--- config.mk ---
export PLATFORM = ihp-sg13g2
export DESIGN_NAME = mem_data_register
export DESIGN_NICKNAME = d
export VERILOG_FILES = /design/src/rtl/mem_data_register.sv
export SDC_FILE = /design/constraint.sdc
export NUM_CORES = 1
export LEC_CHECK = 0
export BUFFER_PORTS_ARGS = -buffer_cell sg13g2_buf_2
export CAP_MARGIN = 20
export CORE_UTILIZATION = 50
export DETAILED_ROUTE_END_ITERATION = 8
export PLACE_DENSITY = 0.79
export SLEW_MARGIN = 15
export SYNTH_ARGS = -nofsm -noshare
export SYNTH_HDL_FRONTEND = slang
export SYNTH_SLANG_ARGS = --single-unit
--- constraint.sdc ---
create_clock -name clk -period 1.1 [get_ports clk]
set_clock_uncertainty 0.05 [all_clocks]
set_input_delay 0.22 -clock clk [delete_from_list [all_inputs] [get_ports clk]]
set_output_delay 0.22 -clock clk [all_outputs]
set_load 0.01 [all_outputs]
--- src/rtl/mem_data_register.sv ---
// Memory data register: captures bus read data once per memory phase, extracts loads, flags misalignment.
// Result lands one edge after the last waitrequest-low cycle; stall holds the CPU while the bus waits.
module mem_data_register #(
    parameter int unsigned STATE_WIDTH = 3,
    parameter int unsigned MEM_STATE   = 3,
    parameter logic [31:0] RESET_VALUE = 32'h0000_0000
) (
    input  logic                   clk,
    input  logic                   reset,
    input  logic [STATE_WIDTH-1:0] state,
    input  logic [2:0]             load_op,
    input  logic [1:0]             byte_addr,
    input  logic [31:0]            rt_data,
    input  logic [31:0]            mem_readdata,
    input  logic                   mem_waitrequest,
    output logic [31:0]            dr_readdata,
    output logic                   dr_valid,
    output logic                   stall,
    output logic                   addr_error
);

    localparam logic [STATE_WIDTH-1:0] MEM_ST = STATE_WIDTH'(MEM_STATE);

    localparam logic [2:0] OP_LB  = 3'd1;
    localparam logic [2:0] OP_LBU = 3'd2;
    localparam logic [2:0] OP_LH  = 3'd3;
    localparam logic [2:0] OP_LHU = 3'd4;
    localparam logic [2:0] OP_LWL = 3'd5;
    localparam logic [2:0] OP_LWR = 3'd6;

    typedef enum logic [1:0] {
        S_IDLE = 2'd0,
        S_WAIT = 2'd1,
        S_DONE = 2'd2
    } fsm_e;

    fsm_e        fsm_q, fsm_d;
    logic [31:0] data_q, data_d;
    logic        valid_q, valid_d;
    logic        err_q, err_d;

    logic        in_mem;
    logic        capture;
    logic        misaligned;
    logic [31:0] extracted;
    logic [15:0] lane;
    logic [4:0]  lwl_sh;
    logic [4:0]  lwr_sh;

    assign in_mem = (state == MEM_ST);
    assign stall  = in_mem & mem_waitrequest & (fsm_q != S_DONE);

    // Byte/half lane selected by the address; 3-k equals ~k for a 2-bit k.
    assign lane   = 16'(mem_readdata >> {byte_addr, 3'b000});
    assign lwl_sh = {~byte_addr, 3'b000};
    assign lwr_sh = {byte_addr, 3'b000};

    always_comb begin
        extracted  = mem_readdata;
        misaligned = 1'b0;
        case (load_op)
            OP_LB:  extracted = {{24{lane[7]}}, lane[7:0]};
            OP_LBU: extracted = {24'h0, lane[7:0]};
            OP_LH: begin
                extracted  = {{16{lane[15]}}, lane[15:0]};
                misaligned = byte_addr[0];
            end
            OP_LHU: begin
                extracted  = {16'h0, lane[15:0]};
                misaligned = byte_addr[0];
            end
            OP_LWL: extracted = (mem_readdata << lwl_sh) | (rt_data & ((32'h1 << lwl_sh) - 32'h1));
            OP_LWR: extracted = (mem_readdata >> lwr_sh) | (rt_data & ~(32'hFFFF_FFFF >> lwr_sh));
            default: begin
                extracted  = mem_readdata;
                misaligned = (byte_addr != 2'b00);
            end
        endcase
    end

    always_comb begin
        fsm_d   = fsm_q;
        capture = 1'b0;
        case (fsm_q)
            S_IDLE: begin
                if (in_mem) begin
                    if (mem_waitrequest) begin
                        fsm_d = S_WAIT;
                    end else begin
                        capture = 1'b1;
                        fsm_d   = S_DONE;
                    end
                end
            end
            S_WAIT: begin
                // Leaving the memory state mid-wait abandons the access.
                if (!in_mem) begin
                    fsm_d = S_IDLE;
                end else if (!mem_waitrequest) begin
                    capture = 1'b1;
                    fsm_d   = S_DONE;
                end
            end
            S_DONE: begin
                if (!in_mem) fsm_d = S_IDLE;
            end
            default: fsm_d = S_IDLE;
        endcase
    end

    always_comb begin
        data_d  = data_q;
        valid_d = 1'b0;
        err_d   = 1'b0;
        if (capture) begin
            if (misaligned) begin
                err_d = 1'b1;
            end else begin
                data_d  = extracted;
                valid_d = 1'b1;
            end
        end
    end

    always_ff @(posedge clk) begin
        if (reset) begin
            fsm_q   <= S_IDLE;
            data_q  <= RESET_VALUE;
            valid_q <= 1'b0;
            err_q   <= 1'b0;
        end else begin
            fsm_q   <= fsm_d;
            data_q  <= data_d;
            valid_q <= valid_d;
            err_q   <= err_d;
        end
    end

    assign dr_readdata = data_q;
    assign dr_valid    = valid_q;
    assign addr_error  = err_q;

endmodule

==> metrics.txt, run 1 <==
outcome complete, but fails checks; failing checks negative setup slack; DR WL/cell 27.4 µm; VDD IR max 0.00791 V; multi-input logic area 3700 µm²; share of post-route cells with drive strength above 1 30.6%; Worst Path Max Fanout 7; reg2reg path depth 7; Synth top area share 28.6%; CTS tree done; Pwr per Cell Area 379 nW/µm²; sw frac 23.4%; Worst R2R End dr_readdata[5]$_SDFFE_PP0P_; GPL Wtd Cong 0.533; sw power 0.000795 W; Die Height 146 µm; CP Launch Type input pin; row cnt 29; Worst Max-Slew Pin Slew 0.207 ns; CP startpoint load_op[1]; sequential-to-total area share from yosys stat 28.6%; Initial Util 50.9%; 1st-pass router iterations 5; most common cell in the synthesized netlist a221oi_1; Synth Instances 429; Max Slew Vio Count 0; DR iter-0 viols 468; Layout area overhead 45.4%; H-Tree Level Count 3; worst r2r src fsm_q[1]$_SDFFE_PP0P_; Critical Path End dr_readdata[5]$_SDFFE_PP0P_; Diodes inserted 0; first-pass GRT wire length 28100 µm; WL final 19100 µm; critical path arrival 1.14 ns; Worst Hold Class in -> reg; gr usage total 11.6%; Cell Int Power 0.00261 W; Post-Syn Area 6170 µm²; CTS max path bufs 2; Fin. Hold Viols 0; Reg clk slew, reported paths 0.04 ns; DRC viols 0; Leak 267 nW; Post-synth top cells a221oi_1 (42), inv_1 (38), mux2_1 (38); Clock Tree Root buf_4; placed cell count 663; # hold bufs at CTS 0; number of vias per cell 6.33; Ys Warns 1; Layout Nets 768; clock share of power 19.4%; unrepaired setup endpoints after global routing yes; DR vias 4400; crit path kind in -> reg; Yosys top cell by area dfrbpq_1; Pwr Total 0.00340 W; WP data required 1.12 ns; clock sink count 36; Die Width 146 µm; global route overflow 0; Max Fclk 0.893 GHz; Place WS -0.399 ns; period utilization 102%; ys flop type dfrbpq_1; post-route ant nets 0; synth top area cells dfrbpq_1 (29%), mux2_1 (11%), a221oi_1 (9.9%); vias in the first global route 4105; Clock Latency Late Sink 0.23 ns; Logic pwr share 26.9%; design area 8960 µm²; hold_sp mem_waitrequest; Synth Area per Inst 14.4 µm²; cell area after placement 8270 µm²; Unique masters post-synth 33; total die area 21300 µm²; Worst Setup Slack, final -0.0202 ns; worst reg2reg setup slack 0.02 ns; Num CTS Buffers 9; io pins 110; Finished Core Util 74.0%; largest net degree at the start of global routing 9; Max Cap Viol 0; #FFs+latches synth 36; Min Clock Period, post-route 1.12 ns; initial antenna violation count 0; Storage cell area 1770 µm²; hpwl dp 15100 µm; max-fanout violation count 0; endpoint type of the worst setup path flip-flop; Core ar. 12100 µm²; Layout Cells excl Fill 695; IO Port Bufs 109; n_taps 0; endpoints failing setup 11; Seq pwr share 53.7%; slew margin rel. 91.7%; Filler Cells Inserted 565
==> through the flow <==
| step | TNS [ns] | hold slack (ns) |
|---|---|---|
| final | -0.0919 | 0.0843 |
| after global routing | -0.669 | 0.0744 |
| after CTS | 0 | 0.0732 |
| after detailed placement | -10.55 | 0.243 |
| after global placement | -6.40 | 0.240 |
| after floorplan | -0.0225 | 0.212 |
==> cell type report <==
cell class,instances,area share (%)
clock buffers,9,1.46
clock inverters,4,0.243
inverters,38,2.33
multi-input cells,310,41.3
flip-flops and latches,36,19.7
tie cells,36,2.92
repair buffers,262,32.1
==> sequential cells by signal (all words and copies together), names as in the netlist <==
signal	count
dr_valid	1
fsm_q	2
dr_readdata	32
addr_error	1
==> layer usage <==
layer   vias to the layer above  share of wire (%)  global-route usage, %  wire length [µm]
Metal2                     1986                 49                   30.9              9370
Metal5                        -               0.17                      0                33
Metal3                      311                 40                   16.3              7680
Metal1                     2096                  -                      -                 -
Metal4                        7                 10                   1.10              1980
==> cells by family after synthesis <==
| group | count (synthesis) | share of synthesized area (%) |
|---|---|---|
| other cells | 1 | 0.118 |
| buf+inv | 82 | 12.7 |
| compound gates | 128 | 23.9 |
| xor+xnor | 1 | 0.235 |
| flops | 36 | 28.6 |
| mux | 39 | 11.5 |
| simple gates | 142 | 23.0 |
==> worst max-delay path, cell delays in order <==
cell      delay (ns)
buf_16          0.06
buf_2           0.08
nor2_1          0.10
o21ai_1         0.10
nand3_1         0.10
buf_2           0.10
buf_8           0.09
buf_8           0.08
a21oi_1         0.04
a221oi_1        0.17
==> how the worst min path moves through the flow <==
stage          cells past startpoint                      endpoint
2_1_floorplan                      1         fsm_q[0]$_SDFFE_PP0P_
3_3_place_gp                       2  dr_readdata[29]$_SDFFE_PP0P_
3_5_place_dp                       2  dr_readdata[26]$_SDFFE_PP0P_
4_1_cts                            2         addr_error$_SDFF_PP0_
5_1_grt                            2         addr_error$_SDFF_PP0_
6_report                           2         addr_error$_SDFF_PP0_
==> cell usage in the layout (no fill, tap or decap), types with 7 or more instances in the layout <==
master / count
dfrbpq_1: 35
nor2_1: 7
and3_1: 15
buf_16: 7
nand2_1: 13
buf_2: 136
and2_1: 8
a22oi_1: 29
nand3b_1: 12
o21ai_1: 21
or2_1: 8
buf_4: 14
buf_1: 88
inv_1: 41
a221oi_1: 42
a21oi_1: 23
nor2_2: 9
nor2b_1: 14
nor3_1: 8
a21o_1: 8
tiehi: 36
buf_8: 26
nand2b_1: 18
mux2_1: 37
==> power groups by stage <==
stage / Combinational [W] / Sequential (W) / Clock, W
floorplan: 0.000468 / 0.00185 / 0
global placement: 0.000792 / 0.00185 / 0
detailed placement: 0.000812 / 0.00185 / 0
CTS: 0.000836 / 0.00182 / 0.000675
global route: 0.000979 / 0.00182 / 0.000734
finish: 0.000916 / 0.00182 / 0.000660
==> timing repair <==
item,in CTS,in global routing
endpoints found under the setup margin,27,32
gates resized for setup,16,38
pin swaps,11,33
setup buffers,6,13
No activity file was read; power rests on OpenSTA's default activity.
==> run 2, diff against run 1 <==
- TNS_END_PERCENT: unset -> 20
==> metrics.txt, run 2 (synthesized netlist as in run 1, its figures left out) <==
Worst Path Max Fanout 8; DR vias 4152; Num CTS Buffers 9; commonest non-fill, non-tap cells in the layout buf_2 (130), buf_1 (91), a221oi_1 (42); sw power 0.000770 W; number of vias per cell 6.04; initial antenna violation count 0; Seq pwr share 54.8%; vias in the first global route 4083; Initial Util 50.9%; max-fanout violation count 0; clock sink count 36; Max Cap Viol 0; Worst Setup Slack, final -0.0281 ns; hpwl dp 15000 µm; Leak 269 nW; Diodes inserted 0; Final TNS setup -0.0830 ns; gr usage total 11.2%; top sig layer Metal4; Pwr per Cell Area 385 nW/µm²; failing checks negative setup slack; total die area 21300 µm²; VDD IR max 0.00479 V; Clock Latency Late Sink 0.23 ns; worst reg2reg setup slack -0.01 ns; Layout Nets 760; unrepaired setup endpoints after global routing yes; Min Clock Period, post-route 1.13 ns; Max Fclk 0.886 GHz; Cell Int Power 0.00256 W; max reg flops 32; Worst Hold Class in -> reg; worst r2r src fsm_q[1]$_SDFFE_PP0P_; outcome complete, but fails checks; first-pass GRT wire length 27200 µm; WL Metal2 9200 µm; clock share of power 19.7%; GPL Wtd Cong 0.532; CP Launch Type input pin; endpoints failing setup 6; hold_sp reset; Max Slew Vio Count 0; WP data required 1.14 ns; DRC viols 0; Reg clk slew, reported paths 0.05 ns; Layout area overhead 40.3%; CTS max path bufs 2; cell area after placement 8270 µm²; sw frac 23.1%; IO Port Bufs 109; hold path cells 2; Die Width 146 µm; Pwr Total 0.00333 W; crit path kind in -> reg; post-route ant nets 0; Worst R2R End dr_readdata[29]$_SDFFE_PP0P_; global route overflow 0; Fin. Hold Viols 0; Logic pwr share 25.5%; Clock Tree Root buf_4; share of post-route cells with drive strength above 1 28.8%; # hold bufs at CTS 0; Die Height 146 µm; row cnt 29; n_taps 0; DR iter-0 viols 380; Filler Cells Inserted 620; design area 8650 µm²; WL Metal4 1320 µm; CTS tree done; DR WL/cell 26.1 µm; most common cell after layout, fill and taps aside buf_2; Min-Delay Endpoint dr_readdata[27]$_SDFFE_PP0P_; total length of routed Metal3 wires 7390 µm; Finished Core Util 71.5%; Core ar. 12100 µm²; Worst Max-Slew Pin Slew 0.173 ns; slew margin rel. 93.1%; reg2reg path depth 6; period utilization 103%; endpoint type of the worst setup path flip-flop; H-Tree Level Count 3; largest net degree at the start of global routing 9; critical path arrival 1.17 ns; WL final 17900 µm; 1st-pass router iterations 5; io pins 110
## run 2: area by class of cell
cell class / count / area [µm²] / share of cell area [%]
flip-flops and latches: 36 / 1770 / 20.4
tie cells: 36 / 261 / 3.02
clock inverters: 4 / 21.8 / 0.252
multi-input cells: 310 / 3680 / 42.6
repair buffers: 254 / 2580 / 29.8
inverters: 38 / 209 / 2.41
clock buffers: 9 / 131 / 1.51
## run 2: how the worst max path moves through the flow
| stage | cells after the start | end | startpoint |
|---|---|---|---|
| finish | 9 | dr_readdata[13]$_SDFFE_PP0P_ | byte_addr[1] |
| global route | 9 | dr_readdata[23]$_SDFFE_PP0P_ | load_op[2] |
| CTS | 8 | dr_readdata[18]$_SDFFE_PP0P_ | load_op[2] |
| detailed placement | 9 | dr_readdata[29]$_SDFFE_PP0P_ | load_op[0] |
| global placement | 9 | dr_readdata[15]$_SDFFE_PP0P_ | load_op[0] |
| floorplan | 7 | dr_readdata[15]$_SDFFE_PP0P_ | load_op[0] |
## run 2: layer usage
layer,vias up,track usage (%)
Metal5,-,0
Metal4,0,0.477
Metal3,246,16.4
Metal2,1829,29.7
Metal1,2077,-
## run 2: stage by stage
stage               instances  hold WS (ns)  setup slack [ns]
finish                    687         0.157           -0.0281
global route              687         0.142           -0.0751
CTS                       685         0.146          -0.00310
detailed placement        668         0.246            -0.277
global placement          668         0.240            -0.218
floorplan                 464         0.212          -0.00877
## run 2: power groups by stage
stage	logic (W)	clock network (W)	registers (W)
final	0.000850	0.000658	0.00183
after global placement	0.000786	0	0.00185
after global routing	0.000920	0.000736	0.00183
after floorplan	0.000462	0	0.00185
after CTS	0.000819	0.000682	0.00182
after detailed placement	0.000806	0	0.00185
## run 2: timing repair
item | CTS | global route
pin swaps | 10 | 26
endpoints found under the setup margin | 17 | 32
setup buffers | 4 | 2
gates resized for setup | 7 | 20
## run 2: worst max-delay path, stage by stage
cell and delay (ns):
buf_2 0.11, buf_8 0.11, buf_4 0.12, buf_1 0.09, nand2b_1 0.09, a21oi_2 0.06
a22oi_1 0.11, and4_1 0.19, a221oi_1 0.07
